The PDK used here is IHP SG13G2 with a modified .lib file: the timing, capacitance and power values were changed, while the .lef, .gds and wire RC files are unchanged. All results below are for the modified .lib, and differ from what the original PDK gives.

### config.mk
export PLATFORM = ihp-sg13g2
export DESIGN_NAME = ice40_himax_video_capture
export DESIGN_NICKNAME = d
export VERILOG_FILES = /design/src/rtl/ice40_himax_pkg.sv /design/src/rtl/ice40_himax_pix_packer.sv /design/src/rtl/ice40_himax_video_capture.sv
export SDC_FILE = /design/constraint.sdc
export NUM_CORES = 1
export LEC_CHECK = 0
export BUFFER_PORTS_ARGS = -buffer_cell sg13g2_buf_4
export CAP_MARGIN = 10
export CORE_ASPECT_RATIO = 1.1
export CORE_MARGIN = 18
export CORE_UTILIZATION = 57
export DETAILED_ROUTE_END_ITERATION = 10
export GPL_ROUTABILITY_DRIVEN = 0
export LIB_FILES = /design/modified/sg13g2_stdcell_typ_1p20V_25C.lib
export PLACE_DENSITY = 0.81
export SLEW_MARGIN = 5
export SYNTH_ARGS = -nofsm -noshare
export SYNTH_HDL_FRONTEND = slang
export SYNTH_SLANG_ARGS = --single-unit
### constraint.sdc
create_clock -name i_pclk_in -period 1.5 [get_ports i_pclk_in]
set_input_delay 0.075 -clock i_pclk_in [delete_from_list [all_inputs] [get_ports i_pclk_in]]
set_output_delay 0.075 -clock i_pclk_in [all_outputs]
set_load 0.05 [all_outputs]
### src/rtl/ice40_himax_pkg.sv
// Shared definitions for the HM01B0 capture path: FSM encoding, datapath widths
// and the crop/subsample window test.
package ice40_himax_pkg;

  localparam int CAM_CNT_W = 10;
  localparam int PIX_W     = 8;
  localparam int WORD_W    = 32;

  typedef logic [1:0] cap_state_t;

  localparam logic [1:0] ST_IDLE    = 2'd0;
  localparam logic [1:0] ST_ARMED   = 2'd1;
  localparam logic [1:0] ST_CAPTURE = 2'd2;
  localparam logic [1:0] ST_DONE    = 2'd3;

  // True when a line/pixel position falls on a kept sample of the window.
  function automatic logic in_window(input logic [CAM_CNT_W-1:0] cnt, input int off,
                                     input int len, input int sub);
    int d;
    d = int'(cnt) - off;
    in_window = (d >= 0) && (d < len * sub) && ((d % sub) == 0);
  endfunction

endpackage

### src/rtl/ice40_himax_pix_packer.sv
// Packs kept 8-bit pixels into 32-bit words, first pixel in the low byte.
// The lane index restarts on every line so a trailing partial word is dropped.
module ice40_himax_pix_packer
  import ice40_himax_pkg::*;
(
  input  logic              clk,
  input  logic              rst_n,
  input  logic              line_start,
  input  logic              pix_vld,
  input  logic [PIX_W-1:0]  pix,
  output logic              word_vld,
  output logic [WORD_W-1:0] word
);

  logic [1:0]        lane_q, lane_d, lane_cur_s;
  logic [WORD_W-1:0] word_q, word_d;
  logic              vld_q, vld_d;

  // Lane select, byte shift-in and word-complete strobe.
  always_comb begin
    lane_cur_s = line_start ? 2'd0 : lane_q;
    lane_d     = lane_cur_s;
    word_d     = word_q;
    vld_d      = 1'b0;
    if (pix_vld) begin
      word_d = {pix, word_q[WORD_W-1:PIX_W]};
      lane_d = lane_cur_s + 2'd1;
      vld_d  = (lane_cur_s == 2'd3);
    end else begin
      vld_d  = 1'b0;
    end
  end

  // Packer state.
  always_ff @(posedge clk or negedge rst_n) begin
    if (!rst_n) begin
      lane_q <= 2'd0;
      word_q <= {WORD_W{1'b0}};
      vld_q  <= 1'b0;
    end else begin
      lane_q <= lane_d;
      word_q <= word_d;
      vld_q  <= vld_d;
    end
  end

  assign word_vld = vld_q;
  assign word     = word_q;

endmodule

### src/rtl/ice40_himax_video_capture.sv
// HM01B0 capture stage: waits for a frame start on request, crops/subsamples a
// window, writes packed words to the frame buffer and raises o_vid_rdy.
module ice40_himax_video_capture
  import ice40_himax_pkg::*;
#(
  parameter int X_OFF  = 2,
  parameter int Y_OFF  = 2,
  parameter int WIN_W  = 160,
  parameter int WIN_H  = 160,
  parameter int SUB    = 2,
  parameter int ADDR_W = 13
) (
  input  logic              i_pclk_in,
  input  logic              resetn,
  input  logic              i_cam_vsync,
  input  logic              i_cam_hsync,
  input  logic [PIX_W-1:0]  i_cam_data,
  input  logic              i_cap_req,
  output logic              o_we,
  output logic [ADDR_W-1:0] o_waddr,
  output logic [WORD_W-1:0] o_wdata,
  output logic              o_vid_rdy,
  output logic              o_frame_err
);

  localparam int                N_WORDS   = WIN_W * WIN_H / 4;
  localparam logic [ADDR_W-1:0] LAST_ADDR = ADDR_W'(N_WORDS - 1);

  logic                 vs1_q, vs1_d, vs2_q, vs2_d;
  logic                 hs1_q, hs1_d, hs2_q, hs2_d;
  logic                 req1_q, req1_d;
  logic [PIX_W-1:0]     dat1_q, dat1_d;
  logic [CAM_CNT_W-1:0] x_cnt_q, x_cnt_d, y_cnt_q, y_cnt_d, x_cur_s;
  cap_state_t           state_q, state_d;
  logic [ADDR_W-1:0]    addr_q, addr_d, waddr_q, waddr_d;
  logic [WORD_W-1:0]    wdata_q, wdata_d;
  logic                 we_q, we_d, rdy_q, rdy_d, err_q, err_d;
  logic                 vs_rise_s, hs_rise_s, hs_fall_s, keep_s;
  logic                 wr_ok_s, final_wr_s, word_vld_s;
  logic [WORD_W-1:0]    word_s;

  // Input stage, edge detection, line/pixel counters and window test.
  always_comb begin
    vs1_d  = i_cam_vsync;
    hs1_d  = i_cam_hsync;
    dat1_d = i_cam_data;
    req1_d = i_cap_req;
    vs2_d  = vs1_q;
    hs2_d  = hs1_q;

    vs_rise_s = vs1_q & ~vs2_q;
    hs_rise_s = hs1_q & ~hs2_q;
    hs_fall_s = ~hs1_q & hs2_q;

    // The first pixel of a line arrives together with the hsync rise.
    x_cur_s = hs_rise_s ? {CAM_CNT_W{1'b0}} : x_cnt_q;
    if (hs1_q) begin
      x_cnt_d = x_cur_s + CAM_CNT_W'(1);
    end else begin
      x_cnt_d = x_cnt_q;
    end

    if (vs_rise_s) begin
      y_cnt_d = {CAM_CNT_W{1'b0}};
    end else if (hs_fall_s) begin
      y_cnt_d = y_cnt_q + CAM_CNT_W'(1);
    end else begin
      y_cnt_d = y_cnt_q;
    end

    keep_s = (state_q == ST_CAPTURE) && req1_q && hs1_q &&
             in_window(x_cur_s, X_OFF, WIN_W, SUB) &&
             in_window(y_cnt_q, Y_OFF, WIN_H, SUB);
  end

  ice40_himax_pix_packer u_packer (
    .clk        (i_pclk_in),
    .rst_n      (resetn),
    .line_start (hs_rise_s),
    .pix_vld    (keep_s),
    .pix        (dat1_q),
    .word_vld   (word_vld_s),
    .word       (word_s)
  );

  // Capture FSM, write port and saturating word address.
  always_comb begin
    state_d = state_q;
    addr_d  = addr_q;
    err_d   = err_q;
    waddr_d = waddr_q;
    wdata_d = wdata_q;

    // A word still in flight when a new frame starts belongs to the old frame.
    wr_ok_s    = word_vld_s && (state_q == ST_CAPTURE) && req1_q && !vs_rise_s;
    final_wr_s = we_q && (waddr_q == LAST_ADDR);
    we_d       = wr_ok_s;

    if (wr_ok_s) begin
      waddr_d = addr_q;
      wdata_d = word_s;
      if (addr_q != LAST_ADDR) begin
        addr_d = addr_q + ADDR_W'(1);
      end else begin
        addr_d = addr_q;
      end
    end else begin
      waddr_d = waddr_q;
    end

    case (state_q)
      ST_IDLE: begin
        if (req1_q) begin
          state_d = ST_ARMED;
          err_d   = 1'b0;
        end else begin
          state_d = ST_IDLE;
        end
      end
      ST_ARMED: begin
        if (!req1_q) begin
          state_d = ST_IDLE;
        end else if (vs_rise_s) begin
          state_d = ST_CAPTURE;
          addr_d  = {ADDR_W{1'b0}};
        end else begin
          state_d = ST_ARMED;
        end
      end
      ST_CAPTURE: begin
        if (!req1_q) begin
          state_d = ST_IDLE;
        end else if (final_wr_s) begin
          state_d = ST_DONE;
        end else if (vs_rise_s) begin
          err_d  = 1'b1;
          addr_d = {ADDR_W{1'b0}};
        end else begin
          state_d = ST_CAPTURE;
        end
      end
      ST_DONE: begin
        if (!req1_q) begin
          state_d = ST_IDLE;
        end else begin
          state_d = ST_DONE;
        end
      end
      default: state_d = ST_IDLE;
    endcase

    rdy_d = (state_d == ST_DONE);
  end

  // All top-level state.
  always_ff @(posedge i_pclk_in or negedge resetn) begin
    if (!resetn) begin
      vs1_q   <= 1'b0;
      vs2_q   <= 1'b0;
      hs1_q   <= 1'b0;
      hs2_q   <= 1'b0;
      req1_q  <= 1'b0;
      dat1_q  <= {PIX_W{1'b0}};
      x_cnt_q <= {CAM_CNT_W{1'b0}};
      y_cnt_q <= {CAM_CNT_W{1'b0}};
      state_q <= ST_IDLE;
      addr_q  <= {ADDR_W{1'b0}};
      waddr_q <= {ADDR_W{1'b0}};
      wdata_q <= {WORD_W{1'b0}};
      we_q    <= 1'b0;
      rdy_q   <= 1'b0;
      err_q   <= 1'b0;
    end else begin
      vs1_q   <= vs1_d;
      vs2_q   <= vs2_d;
      hs1_q   <= hs1_d;
      hs2_q   <= hs2_d;
      req1_q  <= req1_d;
      dat1_q  <= dat1_d;
      x_cnt_q <= x_cnt_d;
      y_cnt_q <= y_cnt_d;
      state_q <= state_d;
      addr_q  <= addr_d;
      waddr_q <= waddr_d;
      wdata_q <= wdata_d;
      we_q    <= we_d;
      rdy_q   <= rdy_d;
      err_q   <= err_d;
    end
  end

  assign o_we        = we_q;
  assign o_waddr     = waddr_q;
  assign o_wdata     = wdata_q;
  assign o_vid_rdy   = rdy_q;
  assign o_frame_err = err_q;

endmodule
### ihp-sg13g2_excerpts/config.mk
# From ihp-sg13g2/config.mk (excerpt)
# The design's config.mk overrides what is set with ?=.
export DONT_USE_CELLS += \
sg13g2_lgcp_1 \
sg13g2_sighold \
sg13g2_slgcp_1 \
sg13g2_dfrbp_2
export IO_PLACER_V ?= Metal2
export IO_PLACER_H ?= Metal3
export CORE_MARGIN ?= 17.5
export PLACE_DENSITY ?= 0.65
export MIN_ROUTING_LAYER    ?= Metal2
export MAX_ROUTING_LAYER    ?= Metal5
### ihp-sg13g2_excerpts/tech.lef
# From ihp-sg13g2/lef/sg13g2_tech.lef (excerpt)
LAYER Metal2
  TYPE ROUTING ;
  DIRECTION VERTICAL ;
  PITCH 0.48 ;
  WIDTH 0.20 ;
END Metal2
LAYER Metal3
  TYPE ROUTING ;
  DIRECTION HORIZONTAL ;
  PITCH 0.42 ;
  WIDTH 0.20 ;
END Metal3
LAYER Metal4
  TYPE ROUTING ;
  DIRECTION VERTICAL ;
  PITCH 0.48 ;
  WIDTH 0.20 ;
END Metal4
LAYER Metal5
  TYPE ROUTING ;
  DIRECTION HORIZONTAL ;
  PITCH 0.42 ;
  WIDTH 0.20 ;
END Metal5
# From ihp-sg13g2/lef/sg13g2_stdcell.lef (excerpt)
SITE CoreSite
  CLASS CORE ;
  SIZE 0.48 BY 3.78 ;
END CoreSite
### ihp-sg13g2_excerpts/setRC.tcl
# From ihp-sg13g2/setRC.tcl (excerpt)
# Resistance in kohm and capacitance in pF, per um of wire. Final timing uses extracted values instead.
set_layer_rc -layer Metal2 -resistance 2.53519E-03 -capacitance 1.69121E-04
set_layer_rc -layer Metal3 -resistance 1.54329E-03 -capacitance 1.82832E-04
set_layer_rc -layer Metal4 -resistance 6.31424E-04 -capacitance 1.66454E-04
set_layer_rc -layer Metal5 -resistance 6.84051E-04 -capacitance 8.57431E-05
set_wire_rc -signal -resistance 2.07259E-03 -capacitance 1.73072E-04
set_wire_rc -clock -resistance 2.48603E-03 -capacitance 1.44812E-04
### ihp-sg13g2_excerpts/modified/cells.lib
/* modified .lib (not the original values) */
/* An excerpt, not the whole library; the values are the modified ones that the flow read. Cells:
   for some kinds of gate, the type with the most instances after synthesis of the first run. Some
   cells of the worst setup path after synthesis of the first run are included. Some of that path's
   arcs have their delay table, with only the index points near the path's slews and loads. Of an
   arc's conditions, only those that set its delay on the path are kept. Further tables are
   examples, with their first few index points only. Other cells, attributes and tables are omitted.
   */
/* /design/modified/sg13g2_stdcell_typ_1p20V_25C.lib (modified) */
library (sg13g2_stdcell_typ_1p20V_25C) {
  delay_model : table_lookup;
  capacitive_load_unit (1,pf);
  leakage_power_unit : "1pW";
  time_unit : "1ns";
  voltage_unit : "1V";
  input_threshold_pct_fall : 50;
  input_threshold_pct_rise : 50;
  nom_voltage : 1.2;
  output_threshold_pct_fall : 50;
  output_threshold_pct_rise : 50;
  slew_lower_threshold_pct_fall : 20;
  slew_lower_threshold_pct_rise : 20;
  slew_upper_threshold_pct_fall : 80;
  slew_upper_threshold_pct_rise : 80;
  power_lut_template (POWER_7x7ds1) {
    variable_1 : input_transition_time;
    variable_2 : total_output_net_capacitance;
  }
  lu_table_template (TIMING_DELAY_7x7ds1) {
    variable_1 : input_net_transition;
    variable_2 : total_output_net_capacitance;
  }
  power_lut_template (passive_POWER_7x1ds1) {
    variable_1 : input_transition_time;
  }
  cell (sg13g2_a21oi_1) {
    area : 9.072;
    cell_leakage_power : 146.531;
    pin (Y) {
      direction : "output";
      function : "!((A1*A2)+B1)";
      timing () {
        related_pin : "A1";
        timing_sense : negative_unate;
        timing_type : combinational;
        cell_rise (TIMING_DELAY_7x7ds1) {
          index_1 ("0.0186, 0.0966, 0.174");
          index_2 ("0.001, 0.0234");
          values ( \
            "0.0295534, 0.112583", \
            "0.0457681, 0.133032", \
            "0.0546441, 0.150225" \
          );
        }
      }
    }
    pin (A1) {
      direction : "input";
      capacitance : 0.00331531;
      rise_capacitance : 0.00328451;
      fall_capacitance : 0.00334611;
    }
    pin (A2) {
      direction : "input";
      capacitance : 0.00335444;
      rise_capacitance : 0.0034054;
      fall_capacitance : 0.00330348;
    }
    pin (B1) {
      direction : "input";
      capacitance : 0.00316612;
      rise_capacitance : 0.00324368;
      fall_capacitance : 0.00308857;
    }
  }
  cell (sg13g2_and2_1) {
    area : 9.072;
    cell_leakage_power : 290.357;
    pin (X) {
      direction : "output";
      function : "(A*B)";
      timing () {
        related_pin : "A";
        timing_sense : positive_unate;
        timing_type : combinational;
        cell_rise (TIMING_DELAY_7x7ds1) {
          index_1 ("0.0186, 0.0966");
          index_2 ("0.001, 0.0234");
          values ( \
            "0.053038, 0.108066", \
            "0.0787898, 0.134596" \
          );
        }
      }
    }
    pin (A) {
      direction : "input";
      capacitance : 0.00239001;
      rise_capacitance : 0.00239171;
      fall_capacitance : 0.0023883;
    }
    pin (B) {
      direction : "input";
      capacitance : 0.00238395;
      rise_capacitance : 0.00243413;
      fall_capacitance : 0.00233378;
    }
  }
  cell (sg13g2_buf_2) {
    area : 9.072;
    pin (X) {
      direction : "output";
      function : "A";
      timing () {
        related_pin : "A";
        timing_sense : positive_unate;
        timing_type : combinational;
        cell_rise (TIMING_DELAY_7x7ds1) {
          index_1 ("0.0186, 0.0966");
          index_2 ("0.0468, 0.078");
          values ( \
            "0.147656, 0.198861", \
            "0.192726, 0.243875" \
          );
        }
      }
    }
    pin (A) {
      direction : "input";
      capacitance : 0.00303834;
      rise_capacitance : 0.00308908;
      fall_capacitance : 0.0029876;
    }
  }
  cell (sg13g2_buf_8) {
    area : 23.5872;
    cell_leakage_power : 1232.99;
    pin (X) {
      direction : "output";
      function : "A";
    }
    pin (A) {
      direction : "input";
      capacitance : 0.0099363;
      rise_capacitance : 0.0101023;
      fall_capacitance : 0.00977036;
    }
  }
  cell (sg13g2_dfrbpq_1) {
    area : 48.9888;
    cell_leakage_power : 872.982;
    pin (Q) {
      direction : "output";
      function : "IQ";
      timing () {
        related_pin : "CLK";
        timing_sense : non_unate;
        timing_type : rising_edge;
        cell_rise (TIMING_DELAY_7x7ds1) {
          index_1 ("0.0186, 0.0966, 0.174");
          index_2 ("0.001, 0.0234");
          values ( \
            "0.139118, 0.197185", \
            "0.172556, 0.231135", \
            "0.195401, 0.253873" \
          );
        }
      }
    }
    pin (CLK) {
      direction : "input";
      capacitance : 0.00285277;
      rise_capacitance : 0.00305843;
      fall_capacitance : 0.00261283;
      internal_power () {
        rise_power (passive_POWER_7x1ds1) {
          index_1 ("0.0186, 0.0966");
          values ( \
            "0.00729089, 0.00703593" \
          );
        }
      }
    }
    pin (D) {
      direction : "input";
      capacitance : 0.00146221;
      rise_capacitance : 0.00145182;
      fall_capacitance : 0.00147261;
    }
    pin (RESET_B) {
      direction : "input";
      capacitance : 0.00523926;
      rise_capacitance : 0.00524949;
      fall_capacitance : 0.00523073;
    }
    ff (IQ,IQN) {
      clear : "RESET_B'";
      clocked_on : "CLK";
      next_state : "D";
    }
  }
  cell (sg13g2_inv_1) {
    area : 5.4432;
    cell_leakage_power : 98.285;
    pin (Y) {
      direction : "output";
      function : "!(A)";
      timing () {
        related_pin : "A";
        timing_sense : negative_unate;
        timing_type : combinational;
        cell_fall (TIMING_DELAY_7x7ds1) {
          index_1 ("0.0186, 0.0966");
          index_2 ("0.001, 0.0234, 0.039");
          values ( \
            "0.0167024, 0.0606045, 0.0895507", \
            "0.0333347, 0.098994, 0.130605" \
          );
        }
      }
    }
    pin (A) {
      direction : "input";
      capacitance : 0.00378503;
      rise_capacitance : 0.00385334;
      fall_capacitance : 0.00371674;
    }
  }
  cell (sg13g2_mux2_1) {
    area : 18.144;
    cell_leakage_power : 477.898;
    pin (X) {
      direction : "output";
      function : "(!S*A0)+(S*A1)";
      timing () {
        related_pin : "S";
        timing_sense : negative_unate;
        timing_type : combinational;
        when : "(A0 * !A1)";
        cell_fall (TIMING_DELAY_7x7ds1) {
          index_1 ("0.0966, 0.174");
          index_2 ("0.001, 0.0234");
          values ( \
            "0.171992, 0.237997", \
            "0.193266, 0.259153" \
          );
        }
      }
      internal_power () {
        related_pin : "S";
        rise_power (POWER_7x7ds1) {
          index_1 ("0.0186, 0.0966, 0.174");
          index_2 ("0.001, 0.0234, 0.039");
          values ( \
            "0.00771525, 0.00803876, 0.00806214", \
            "0.00763762, 0.00794472, 0.00799436", \
            "0.0076111, 0.00785802, 0.00791038" \
          );
        }
      }
    }
    pin (A0) {
      direction : "input";
      capacitance : 0.00264152;
      rise_capacitance : 0.00268186;
      fall_capacitance : 0.00260118;
    }
    pin (A1) {
      direction : "input";
      capacitance : 0.00274038;
      rise_capacitance : 0.00278056;
      fall_capacitance : 0.0027002;
    }
    pin (S) {
      direction : "input";
      capacitance : 0.00479779;
      rise_capacitance : 0.00484176;
      fall_capacitance : 0.00475383;
    }
  }
  cell (sg13g2_nand2_1) {
    area : 7.2576;
    cell_leakage_power : 135.68;
    pin (Y) {
      direction : "output";
      function : "!(A*B)";
    }
    pin (A) {
      direction : "input";
      capacitance : 0.00253962;
      rise_capacitance : 0.00257632;
      fall_capacitance : 0.00250291;
    }
    pin (B) {
      direction : "input";
      capacitance : 0.00262075;
      rise_capacitance : 0.00272451;
      fall_capacitance : 0.00251698;
    }
  }
  cell (sg13g2_nand4_1) {
    area : 10.8864;
    pin (Y) {
      direction : "output";
      function : "!(A*B*C*D)";
      timing () {
        related_pin : "C";
        timing_sense : negative_unate;
        timing_type : combinational;
        cell_fall (TIMING_DELAY_7x7ds1) {
          index_1 ("0.0186, 0.0966");
          index_2 ("0.001, 0.0234");
          values ( \
            "0.0918601, 0.298252", \
            "0.121614, 0.333038" \
          );
        }
      }
    }
    pin (A) {
      direction : "input";
      capacitance : 0.00252651;
      rise_capacitance : 0.00255417;
      fall_capacitance : 0.00249883;
    }
    pin (B) {
      direction : "input";
      capacitance : 0.0026491;
      rise_capacitance : 0.00273414;
      fall_capacitance : 0.00256405;
    }
    pin (C) {
      direction : "input";
      capacitance : 0.00266558;
      rise_capacitance : 0.00276181;
      fall_capacitance : 0.00256935;
    }
    pin (D) {
      direction : "input";
      capacitance : 0.00263942;
      rise_capacitance : 0.00274672;
      fall_capacitance : 0.00253213;
    }
  }
  cell (sg13g2_nor2_1) {
    area : 7.2576;
    cell_leakage_power : 165.018;
    pin (Y) {
      direction : "output";
      function : "!(A+B)";
      timing () {
        related_pin : "B";
        timing_sense : negative_unate;
        timing_type : combinational;
        cell_rise (TIMING_DELAY_7x7ds1) {
          index_1 ("0.0186, 0.0966");
          index_2 ("0.001, 0.0234");
          values ( \
            "0.0386336, 0.182994", \
            "0.0635669, 0.221475" \
          );
        }
      }
      internal_power () {
        related_pin : "B";
        rise_power (POWER_7x7ds1) {
          index_1 ("0.0186, 0.0966");
          index_2 ("0.001, 0.0234, 0.039");
          values ( \
            "0.00242614, 0.00287993, 0.00288265", \
            "0.00233554, 0.00260482, 0.0026434" \
          );
        }
      }
    }
    pin (A) {
      direction : "input";
      capacitance : 0.00334475;
      rise_capacitance : 0.0033134;
      fall_capacitance : 0.0033761;
    }
    pin (B) {
      direction : "input";
      capacitance : 0.00321097;
      rise_capacitance : 0.00329205;
      fall_capacitance : 0.00312987;
    }
  }
  cell (sg13g2_o21ai_1) {
    area : 9.072;
    cell_leakage_power : 255.813;
    pin (Y) {
      direction : "output";
      function : "!((A1+A2)*B1)";
      timing () {
        related_pin : "A1";
        timing_sense : negative_unate;
        timing_type : combinational;
        cell_rise (TIMING_DELAY_7x7ds1) {
          index_1 ("0.0186, 0.0966");
          index_2 ("0.001, 0.0234, 0.039");
          values ( \
            "0.0621626, 0.207973, 0.307815", \
            "0.0886739, 0.23811, 0.338215" \
          );
        }
      }
    }
    pin (A1) {
      direction : "input";
      capacitance : 0.00451788;
      rise_capacitance : 0.004642;
      fall_capacitance : 0.00439375;
    }
    pin (A2) {
      direction : "input";
      capacitance : 0.0044764;
      rise_capacitance : 0.0047269;
      fall_capacitance : 0.0042259;
    }
    pin (B1) {
      direction : "input";
      capacitance : 0.0043009;
      rise_capacitance : 0.00442149;
      fall_capacitance : 0.00418032;
    }
  }
  cell (sg13g2_or3_1) {
    area : 12.7008;
    cell_leakage_power : 157.281;
    pin (X) {
      direction : "output";
      function : "(A+B+C)";
      timing () {
        related_pin : "A";
        timing_sense : positive_unate;
        timing_type : combinational;
        cell_rise (TIMING_DELAY_7x7ds1) {
          index_1 ("0.0186, 0.0966, 0.174");
          index_2 ("0.001, 0.0234");
          values ( \
            "0.0432528, 0.088572", \
            "0.0706461, 0.11623", \
            "0.0892701, 0.135585" \
          );
        }
      }
    }
    pin (A) {
      direction : "input";
      capacitance : 0.00249046;
      rise_capacitance : 0.00250062;
      fall_capacitance : 0.00248031;
    }
    pin (B) {
      direction : "input";
      capacitance : 0.00242652;
      rise_capacitance : 0.0024618;
      fall_capacitance : 0.00239124;
    }
    pin (C) {
      direction : "input";
      capacitance : 0.00230696;
      rise_capacitance : 0.00239941;
      fall_capacitance : 0.00221451;
    }
  }
  cell (sg13g2_xor2_1) {
    area : 14.5152;
    cell_leakage_power : 210.691;
    pin (X) {
      direction : "output";
      function : "(A^B)";
      timing () {
        related_pin : "A";
        timing_sense : non_unate;
        timing_type : combinational;
        cell_rise (TIMING_DELAY_7x7ds1) {
          index_1 ("0.0186, 0.0966, 0.174");
          index_2 ("0.001, 0.0234, 0.039");
          values ( \
            "0.0669479, 0.21736, 0.320378", \
            "0.0995671, 0.255094, 0.358447", \
            "0.119529, 0.286858, 0.391076" \
          );
        }
      }
    }
    pin (A) {
      direction : "input";
      capacitance : 0.00654961;
      rise_capacitance : 0.00662756;
      fall_capacitance : 0.00647164;
    }
    pin (B) {
      direction : "input";
      capacitance : 0.0058546;
      rise_capacitance : 0.00594712;
      fall_capacitance : 0.00576207;
    }
  }
}
(results with the modified .lib)
-- The excerpt's cells in the synthesized netlist of the first run
- cells by type (library cell ; number ; area of all instances (µm²)):
    dfrbpq_1 ; 131 ; 6417.5
    mux2_1 ; 80 ; 1451.5
    nor2_1 ; 28 ; 203.2
    nand2_1 ; 18 ; 130.6
    inv_1 ; 16 ; 87.1
    xor2_1 ; 12 ; 174.2
    o21ai_1 ; 12 ; 108.9
    nand4_1 ; 11 ; 119.8
    a21oi_1 ; 11 ; 99.8
    buf_8 ; 6 ; 141.5
    or3_1 ; 3 ; 38.1
    and2_1 ; 3 ; 27.2
    buf_2 ; 2 ; 18.1
    other types (21) ; 81 ; 896.1
    all cells ; 414 ; 9913.7

-- Slew, load and delay along the worst setup path after synthesis of the first run
Ideal clock, no wire load.
- path kind: flip-flop to flip-flop
- launch clock arrival: 0.0000 ns
- arcs (library cell ; timing arc ; edge in and out ; input transition (ns) ; fanout ; load capacitance (pF) ; cell delay (ns) ; arrival at the output (ns)):
    dfrbpq_1 ; CLK to Q ; rise to rise ; 0.0000 ; 4 ; 0.0136 ; 0.1636 ; 0.1636
    inv_1 ; A to Y ; rise to fall ; 0.0581 ; 5 ; 0.0155 ; 0.0607 ; 0.2243
    nor2_1 ; B to Y ; fall to rise ; 0.0500 ; 2 ; 0.0062 ; 0.0836 ; 0.3079
    nand4_1 ; C to Y ; rise to fall ; 0.0814 ; 1 ; 0.0041 ; 0.1450 ; 0.4530
    buf_4 ; A to X ; fall to fall ; 0.1037 ; 6 ; 0.0366 ; 0.1489 ; 0.6018
    inv_4 ; A to Y ; fall to rise ; 0.0521 ; 3 ; 0.0154 ; 0.0296 ; 0.6315
    buf_8 ; A to X ; rise to rise ; 0.0245 ; 10 ; 0.0377 ; 0.0855 ; 0.7170
    buf_2 ; A to X ; rise to rise ; 0.0378 ; 10 ; 0.0484 ; 0.1614 ; 0.8785
    mux2_1 ; S to X ; rise to fall ; 0.1257 ; 1 ; 0.0015 ; 0.1814 ; 1.0598
- data arrival time: 1.0598 ns
- data required time: 1.3903 ns
- slack: 0.3305 ns

(results with the modified .lib)
==> results of run 1 <==
-- kinds of logic (layout without fill, tap and decap cells) --
group	after synthesis	in the layout	share of synthesized area (%)
and+or+nand+nor	116	116	10.78
AOI/OAI and AO/OA	37	37	3.805
DFF	131	131	64.73
xor gates and xnor gates	18	18	2.635
muxes	80	80	14.64
buffers and inverters	32	187	3.404
-- routing by layer --
layer / track usage [%] / wire (microns)
Metal2: 19.15 / 8136
Metal3: 11.42 / 6485
Metal4: 0.2392 / 416
Metal5: 0 / 0
-- area by class of cell --
class,count,area (sq um),area share [%]
multi-input combinational,251,3159,26.33
clock buffer,52,883.6,7.364
inverter,17,97.98,0.8166
timing repair buffer,118,1441,12.01
sequential,131,6418,53.49
-- synth_stat cells, types with 5 or more instances --
cell / n
dfrbpq_1: 131
nand3_1: 14
nor3_1: 9
o21ai_1: 12
nand4_1: 11
xnor2_1: 6
xor2_1: 12
nor4_1: 8
nor2_1: 28
a22oi_1: 6
buf_8: 6
mux2_1: 80
nand2_1: 18
a21o_1: 7
a21oi_1: 11
nand2b_1: 5
inv_1: 16
-- repair_timing --
action / 4_1_cts / 5_1_grt
hold endpoints to repair: 24 / 0
setup buffers: 0 / 1
setup endpoints to repair: 0 / 21
hold buffers: 12 / 0
-- worst max-delay path by stage --
| stage | to |
|---|---|
| after global placement | o_wdata[27] |
| after floorplan | o_waddr[10] |
| final | u_packer.lane_q[1] |
| after global routing | addr_q[11] |
| after detailed placement | o_wdata[27] |
| after CTS | o_wdata[27] |
-- per-stage QoR --
step / hold slack, ns / instance area [sq um] / std cells / util, %
2_1_floorplan: 0.1037 / 9914 / 414 / -
3_3_place_gp: 0.1730 / 10910 / 504 / 64.00
3_5_place_dp: 0.1733 / 10910 / 504 / 64.00
4_1_cts: 0.06672 / 11990 / 568 / 70.33
5_1_grt: 0.04358 / 12000 / 569 / 70.38
6_report: 0.08582 / 12000 / 569 / 70.38
-- registers in the layout, summed over array words and instances, names as in the netlist --
signal and cells:
o_wdata 32, u_packer.word 32, addr_q 13, o_waddr 13, x_cnt_q 10, y_cnt_q 10
dat1_q 8, state_q 2, u_packer.lane_q 2, hs1_q 1, hs2_q 1, o_frame_err 1
o_vid_rdy 1, o_we 1, req1_q 1, u_packer.word_vld 1, vs1_q 1, vs2_q 1
-- power breakdown --
part	total, mW	internal, mW	switching, mW
sequential	3.17	3.14	0.0328
combinational	0.171	0.0608	0.110
clock	2.08	1.06	1.03
total	5.43	4.26	1.17
==> metrics, run 1 <==
layout filler cell count=686; row cnt=36; cell taking the most area after synthesis=dfrbpq_1; core box area=about 0.017 sq mm; Congestion Overflow GR=0; final setup TNS=0 ns; Worst Max-Slew Pin Slew=around 0.37 ns; Root Driver=buf_4; commonest non-fill, non-tap cell in the layout=dfrbpq_1; # setup viols final=0; commonest cells after routing, fill and taps aside=dfrbpq_1 (131), buf_4 (94), mux2_1 (80); Worst setup EP type=register; YS warnings=1; critical path's most frequent cell=nand3b_1; P&R area growth vs syn=21.03%; worst relative slew slack=approximately 85%; iteration-0 DRC count of the detailed router=about 190; port bufs=60; FMAX=just over 0.7 GHz; I/O pins=around 60; CTS tree=built; Hold Crit Class=in2reg; syn avg cell area=23.95 sq um; Yosys top cell area share=around two thirds; status=finished with violations; drt pass-1 iters=4; total of max-cap violations=0; final WL=approximately 15000 microns; Clock Tree Buf Depth=3; Top Family by Delay on Critical Path=simple AND/OR/NAND/NOR gates; initial antenna violation count=0; max-fanout violation count=1; CP Cell Sequence=nand3b_1 -> nor3_1 -> nand4_1 -> buf_4 -> buf_1 -> nand3b_1 -> a22oi_1; ant diodes=0; crit path from=state_q[0]; Synth Instances=roughly 410; H-tree Lvls=5; crit path time final=~1.4 ns; fin. max-slew vios=0; Reg2Reg Setup Slack=approximately 0.092 ns; CP peak stage delay=0.24 ns; Hold Vio Cnt, Final=0; Num CTS Buffers=just under 50; CP Launch Type=register; RSZ-0062 raised after global routing=false; first-pass GRT wire length=about 25000 microns; drt via density=between 6 and 7; Power, Total=5.427 mW; die height=~170 microns; chip width=~160 microns; WS Path Type=reg2reg; vias in the first global route=3763; failing checks=fanout limit; Critical-path top delay cell=nand3b_1; Worst Hold End=vs1_q; Post-Syn Nets=approximately 430; Buffers & Inverters on Critical Path=2; dpl ws=between 0.03 and 0.04 ns; Critical Path Fanout Max=8; R2R Path Start=state_q[0]; CTS Sinks=between 100 and 150; TAP cells=0; top_reg_cell synth=dfrbpq_1; Max VDD drop=0.006072 V; sequential area share after synthesis=between 60% and 70%; Reg clk slew, reported paths=roughly 0.050 ns; CP arrival=about 1.8 ns; largest net degree at the start of global routing=17; Syn Std Cell Area=0.009914 sq mm; r2r worst-path depth=7; Pwr Density=~450 mW/mm^2; RR Endpoint=u_packer.lane_q[1]; Antenna Nets Post-Route=0; Clock Latency Late Sink=around 0.53 ns; leak pwr=651.1 nW; DR vias=about 3600; Crit path depth=7; layout cell share with drive strength beyond 1=~22%; clock skew=0.01129 ns; required time worst endpoint=around 1.9 ns; Die Area=between 0.02 and 0.03 sq mm; Tcrit/Tclk final=between 90% and 100%; WL per Instance=around 26 microns; Seq cells post-synth=approximately 130; # DRC=0; post-synth cell types=34; fin worst setup slack=approximately 0.09 ns; Starting Density=between 50 and 60%; Worst Hold Path Cells=2; GRT Total Usage=7.481%; Synth area leaders=dfrbpq_1 (65%), mux2_1 (15%), nor2_1 (2.0%); HPWL after DPL=~11000 microns; Resize count post-CTS=0; Hold Crit Start=i_cam_vsync; final net count=581
Power figures use the tool's default switching activity.
==> run 2, diff against run 1 <==
--- a/config.mk
+++ b/config.mk
@@ -6,14 +6,13 @@
 export NUM_CORES = 1
 export LEC_CHECK = 0
 export BUFFER_PORTS_ARGS = -buffer_cell sg13g2_buf_4
-export CAP_MARGIN = 10
 export CORE_ASPECT_RATIO = 1.1
 export CORE_MARGIN = 18
-export CORE_UTILIZATION = 57
+export CORE_UTILIZATION = 40
 export DETAILED_ROUTE_END_ITERATION = 10
 export GPL_ROUTABILITY_DRIVEN = 0
 export LIB_FILES = /design/modified/sg13g2_stdcell_typ_1p20V_25C.lib
-export PLACE_DENSITY = 0.81
+export SETUP_SLACK_MARGIN = 0.05
 export SLEW_MARGIN = 5
 export SYNTH_ARGS = -nofsm -noshare
 export SYNTH_HDL_FRONTEND = slang
(results with the modified .lib)
==> run 2 against run 1 <==
  * The flow still finishes with violations (fanout limit)
  * Combinational power about the same
  * Count of clock-buffer cells in the layout did not move
  * Core utilization fell by 18 points
  * Highest routed layer unchanged
==> metrics, run 2 (synthesized netlist as in run 1, its figures left out) <==
status=finished with violations; failing checks=fanout limit; CP Cell Sequence=inv_1 -> nor2_2 -> nand4_1 -> buf_4 -> inv_4 -> buf_8 -> buf_4 -> mux2_1; required time worst endpoint=1.86 ns; drt via density=just over 6; leak pwr=1264 nW; largest net degree at the start of global routing=17; Hold Vio Cnt, Final=0; CP Launch Type=register; layout filler cell count=1296; dpl ws=between 0.09 and 0.1 ns; clock skew=around 0.0048 ns; max-fanout violation count=1; I/O pins=~60; die height=201.1 microns; # setup viols final=0; CP arrival=~1.7 ns; fin worst setup slack=0.2010 ns; Power, Total=between 6 and 7 mW; WS Path Type=reg2reg; RSZ-0062 raised after global routing=false; CTS tree=built; Critical-path top delay cell=dfrbpq_1; commonest non-fill, non-tap cell in the layout=dfrbpq_1; chip width=between 150 and 200 microns; DR vias=between 3000 and 4000; GRT Total Usage=about 5.8%; total of max-cap violations=0; H-tree Lvls=5; P&R area growth vs syn=28.61%; CTS Sinks=131; Root Driver=buf_8; Congestion Overflow GR=0; Hold Crit Class=in2reg; vias in the first global route=roughly 3800; Num CTS Buffers=49; Buffers & Inverters on Critical Path=5; FMAX=about 0.77 GHz; row cnt=between 40 and 50; Worst setup EP type=register; final net count=around 600; CP peak stage delay=0.20 ns; Worst Max-Slew Pin Slew=a little over 0.4 ns; Antenna Nets Post-Route=0; Fin Hold WS=0.1601 ns; TAP cells=0; worst relative slew slack=83.47%; final setup TNS=0 ns; first-pass GRT wire length=approximately 25000 microns; Starting Density=around two fifths; layout cell share with drive strength beyond 1=between 20 and 25%; port bufs=60; Pwr Density=532.3 mW/mm^2; Tcrit/Tclk final=86.60%; Critical Path Fanout Max=8; Clock Latency Late Sink=between 0.4 and 0.5 ns; HPWL after DPL=around 11000 microns; Clock Tree Buf Depth=3; Reg clk slew, reported paths=roughly 0.03 ns; critical path's most frequent cell=buf_4; commonest cells after routing, fill and taps aside=dfrbpq_1 (131), mux2_1 (80), buf_4 (65); final WL=around 15000 microns; WL per Instance=26.70 microns; fin. max-slew vios=0; # DRC=0; iteration-0 DRC count of the detailed router=between 100 and 150; crit path time final=1.299 ns; Die Area=~0.037 sq mm; drt pass-1 iters=4; ant diodes=0; Max VDD drop=between 0.005 and 0.006 V; Top Family by Delay on Critical Path=buffers and inverters; core box area=between 0.02 and 0.025 sq mm; initial antenna violation count=0
run 2: final timing paths:
kind | start | to | slack, ns | depth (start not counted)
min reg2reg | vs1_q | vs2_q | 0.20 | 0
max reg2reg | req1_q | o_wdata[10] | 0.20 | 8
min | i_cam_data[2] | dat1_q[2] | 0.16 | 2
max in group asynchronous | resetn | y_cnt_q[9] | 0.66 | 4
max | req1_q | o_wdata[10] | 0.20 | 8
min in group asynchronous | resetn | dat1_q[6] | 0.44 | 3
run 2: report_power, final:
part | switching, mW | internal [mW]
combinational | 0.109 | 0.0626
clock | 1.34 | 2.09
sequential | 0.0326 | 3.15
total | 1.49 | 5.30
run 2: through the flow:
step           util [%]  cell area [sq um]  std cells
2_1_floorplan         -               9914        414
3_3_place_gp      44.98              10950        508
3_5_place_dp      44.98              10950        508
4_1_cts           52.08              12680        572
5_1_grt           52.38              12750        579
6_report          52.38              12750        579
run 2: layout make-up:
class | count | area, sq um | share of cell area [%]
flip-flops and latches | 131 | 6418 | 50.33
repair buffers | 128 | 1540 | 12.08
inverters | 17 | 97.98 | 0.7685
clock buffers | 52 | 1531 | 12.01
multi-input cells | 251 | 3163 | 24.80
run 2: layer usage:
layer	part of all wire, %	wire length, microns	GRT usage, %
Metal5	0	0	0
Metal4	0.89	138	0
Metal2	54	8274	14.19
Metal3	46	7046	9.368
run 2: worst reg2reg max path, stage delays in order, from the launching register on:
cell and delay [ns]:
dfrbpq_1 0.20, inv_1 0.10, nor2_2 0.09, nand4_1 0.17, buf_4 0.17, inv_4 0.05, buf_8 0.10, buf_4 0.15
mux2_1 0.17
run 2: what timing repair did:
| item | in CTS | in global routing |
|---|---|---|
| setup buffers | 0 | 7 |
| hold buffers | 12 | 0 |
| gates resized for setup | 0 | 7 |
| endpoints found under the setup margin | 0 | 72 |
| hold endpoints to repair | 16 | 0 |
==> run 3, diff against run 2 <==
--- a/config.mk
+++ b/config.mk
@@ -5,6 +5,7 @@
 export SDC_FILE = /design/constraint.sdc
 export NUM_CORES = 1
 export LEC_CHECK = 0
+export ABC_AREA = 1
 export BUFFER_PORTS_ARGS = -buffer_cell sg13g2_buf_4
 export CORE_ASPECT_RATIO = 1.1
 export CORE_MARGIN = 18
(results with the modified .lib)
==> run 3 against run 2 <==
  * Count of clock-buffer cells in the layout did not move
  * Sequential share of layout area fell by 1.1 points
  * Cell count rose by 27%
  * Critical path type unchanged
  * Non-clock buffer count rose by 11
  * Cell area rose by 2.2%
  * Largest cell class unchanged
  * The run still ends with fanout limit unresolved
  * Die area rose by 1.6%
==> metrics, run 3 <==
commonest non-fill, non-tap cell in the layout=dfrbpq_1; Hold Vio Cnt, Final=0; most frequent cells after synthesis=dfrbpq_1 (131), nor2_1 (105), inv_1 (100); Hold Crit Class=in2reg; Seq cells post-synth=approximately 130; port bufs=60; Hold Crit Start=i_cam_data[5]; r2r worst-path depth=13; count leader, synth=dfrbpq_1; Tcrit/Tclk final=about nine tenths; Post-Syn Nets=580; HPWL after DPL=11970 microns; # DRC=0; CP Cell Sequence=inv_4 -> nor2_2 -> buf_1 -> a21oi_1 -> nor2_1 -> a21oi_1 -> inv_1 -> a21oi_1 -> nor2_2 -> buf_8 -> buf_2 -> nor2_1 -> a21oi_1; Yosys top cell area share=around 63%; Reg clk slew, reported paths=0.03 ns; routed wl Metal4=~270 microns; WL per Instance=22.25 microns; Root Driver=buf_8; top_reg_cell synth=dfrbpq_1; final WL=~16000 microns; post-synth cell types=29; FMAX=0.7264 GHz; Synth area leaders=dfrbpq_1 (63%), a21oi_1 (8.9%), nor2_1 (7.5%); WS Path Type=reg2reg; required time worst endpoint=1.86 ns; syn avg cell area=approximately 18 sq um; Critical-path top delay cell=dfrbpq_1; Crit path depth=13; leak pwr=roughly 1200 nW; routed length on Metal2=approximately 9400 microns; Post-Place Cells=roughly 670; drt pass-1 iters=4; critical path's most frequent cell=a21oi_1; commonest cells after routing, fill and taps aside=dfrbpq_1 (131), nor2_1 (105), inv_1 (100); I/O pins=between 60 and 70; clock skew=about 0.011 ns; Worst Hold Path Cells=2; final net count=750; iteration-0 DRC count of the detailed router=184; CTS Sinks=around 130; Clock Latency Late Sink=0.46 ns; # setup viols final=0; cell taking the most area after synthesis=dfrbpq_1; worst relative slew slack=89.12%; max-fanout violation count=1; final core occ=between 50% and 60%; Syn Std Cell Area=around 0.01 sq mm; total of max-cap violations=0; Pwr Density=between 500 and 600 mW/mm^2; Starting Density=41.14%; core box area=between 0.02 and 0.025 sq mm; H-tree Lvls=5; Antenna Nets Post-Route=0; sequential area share after synthesis=between 60% and 70%; ant diodes=0; drt via density=5.733; failing checks=fanout limit; Num CTS Buffers=roughly 50; first-pass GRT wire length=between 20000 and 30000 microns; chip width=about 190 microns; Worst Max-Slew Pin Slew=~0.27 ns; initial antenna violation count=0; Congestion Overflow GR=0; layout filler cell count=between 1000 and 1500; R2R Path Start=hs1_q; vias in the first global route=4488; routed length on Metal3=6777 microns; Buffers & Inverters on Critical Path=5; status=finished with violations; Max VDD drop=roughly 0.011 V; fin. max-slew vios=0; crit path from=hs1_q; Power, Total=6.859 mW; Top Family by Delay on Critical Path=buffers and inverters; crit path time final=about 1.4 ns; Critical Path Fanout Max=8; CTS tree=built; row cnt=43; CP peak stage delay=about 0.19 ns; largest net degree at the start of global routing=17; CP arrival=roughly 1.7 ns; GRT Total Usage=5.965%; die height=between 200 and 250 microns; CP Launch Type=register; Synth Instances=567; Worst setup EP type=register; Clock Tree Buf Depth=3; layout cell share with drive strength beyond 1=between 10% and 20%; YS warnings=1; Die Area=0.03803 sq mm; Post-Layout Cell Count=~740; RSZ-0062 raised after global routing=true; TAP cells=0; DR vias=4231; Reg2Reg Setup Slack=about 0.12 ns; P&R area growth vs syn=28.84%
run 3: cell count changes after synthesis, moves of 7 or more:
| cell | previous run | this run |
|---|---|---|
| a21oi_1 | 11 | 99 |
| inv_1 | 16 | 100 |
| nor2_1 | 28 | 105 |
| mux2_1 | 80 | 12 |
| nor3_1 | 9 | 23 |
| o21ai_1 | 12 | 1 |
| xor2_1 | 12 | 1 |
| nand4_1 | 11 | 3 |
| nor4_1 | 8 | 1 |
run 3: path summary, 6_finish.rpt:
| check | to |
|---|---|
| min in group asynchronous | req1_q |
| setup reg to reg | u_packer.word[11] |
| hold reg to reg | vs2_q |
| setup / recovery | u_packer.word[11] |
| max in group asynchronous | o_wdata[0] |
| hold / removal | dat1_q[5] |
run 3: logic make-up after synthesis:
kind of cell / count (synthesis) / share of synthesized area [%]
buffers and inverters: 121 / 8.166
AND/OR/NAND/NOR: 189 / 15.34
AO/OA/AOI/OAI: 109 / 10.14
XOR/XNOR: 5 / 0.7179
multiplexers: 12 / 2.154
flip-flops: 131 / 63.48
run 3: area by class of cell:
cell class	instances	area, sq um	area share, %
Timing Repair Buffer	139	1655	12.70
Multi-Input combinational cell	315	2867	22.01
Sequential cell	131	6418	49.27
Inverter	101	555.2	4.262
Clock buffer	52	1531	11.76
run 3: metrics by stage:
stage           TNS [ns]  instance area, sq um  hold slack (ns)  worst slack [ns]
6_report               0                 13030           0.1583            0.1233
2_1_floorplan          0                 10110           0.1037            0.2180
3_3_place_gp           0                 11220           0.1734            0.1060
4_1_cts                0                 12970           0.1285           0.08797
3_5_place_dp   -0.003183                 11220           0.1734         -0.002497
5_1_grt                0                 13030           0.1143           0.02350
run 3: power breakdown:
| group | switching (mW) | internal, mW | total (mW) |
|---|---|---|---|
| registers | 0.0360 | 3.18 | 3.22 |
| logic | 0.143 | 0.0726 | 0.216 |
| clock network | 1.34 | 2.08 | 3.42 |
| total | 1.52 | 5.34 | 6.86 |
run 3: per-layer routing:
layer | global-route usage, % | share of wire [%]
Metal2 | 15.80 | 57
Metal3 | 8.881 | 41
Metal4 | 0 | 1.6
Metal5 | 0 | 0
run 3: worst reg2reg max path, stage delays in order (launching register included):
cell	delay, ns
dfrbpq_1	0.19
inv_4	0.04
nor2_2	0.09
buf_1	0.14
a21oi_1	0.05
nor2_1	0.09
a21oi_1	0.06
inv_1	0.03
a21oi_1	0.05
nor2_2	0.15
buf_8	0.15
buf_2	0.14
nor2_1	0.06
a21oi_1	0.04
run 3: timing repair:
| action | CTS | global route |
|---|---|---|
| setup buffers | 2 | 4 |
| gates cloned | 0 | 0 |
| endpoints found under the hold margin | 15 | 0 |
| hold buffers | 12 | 0 |
| pin swaps | 1 | 2 |
| endpoints found under the setup margin | 16 | 21 |
| gates resized for setup | 2 | 6 |
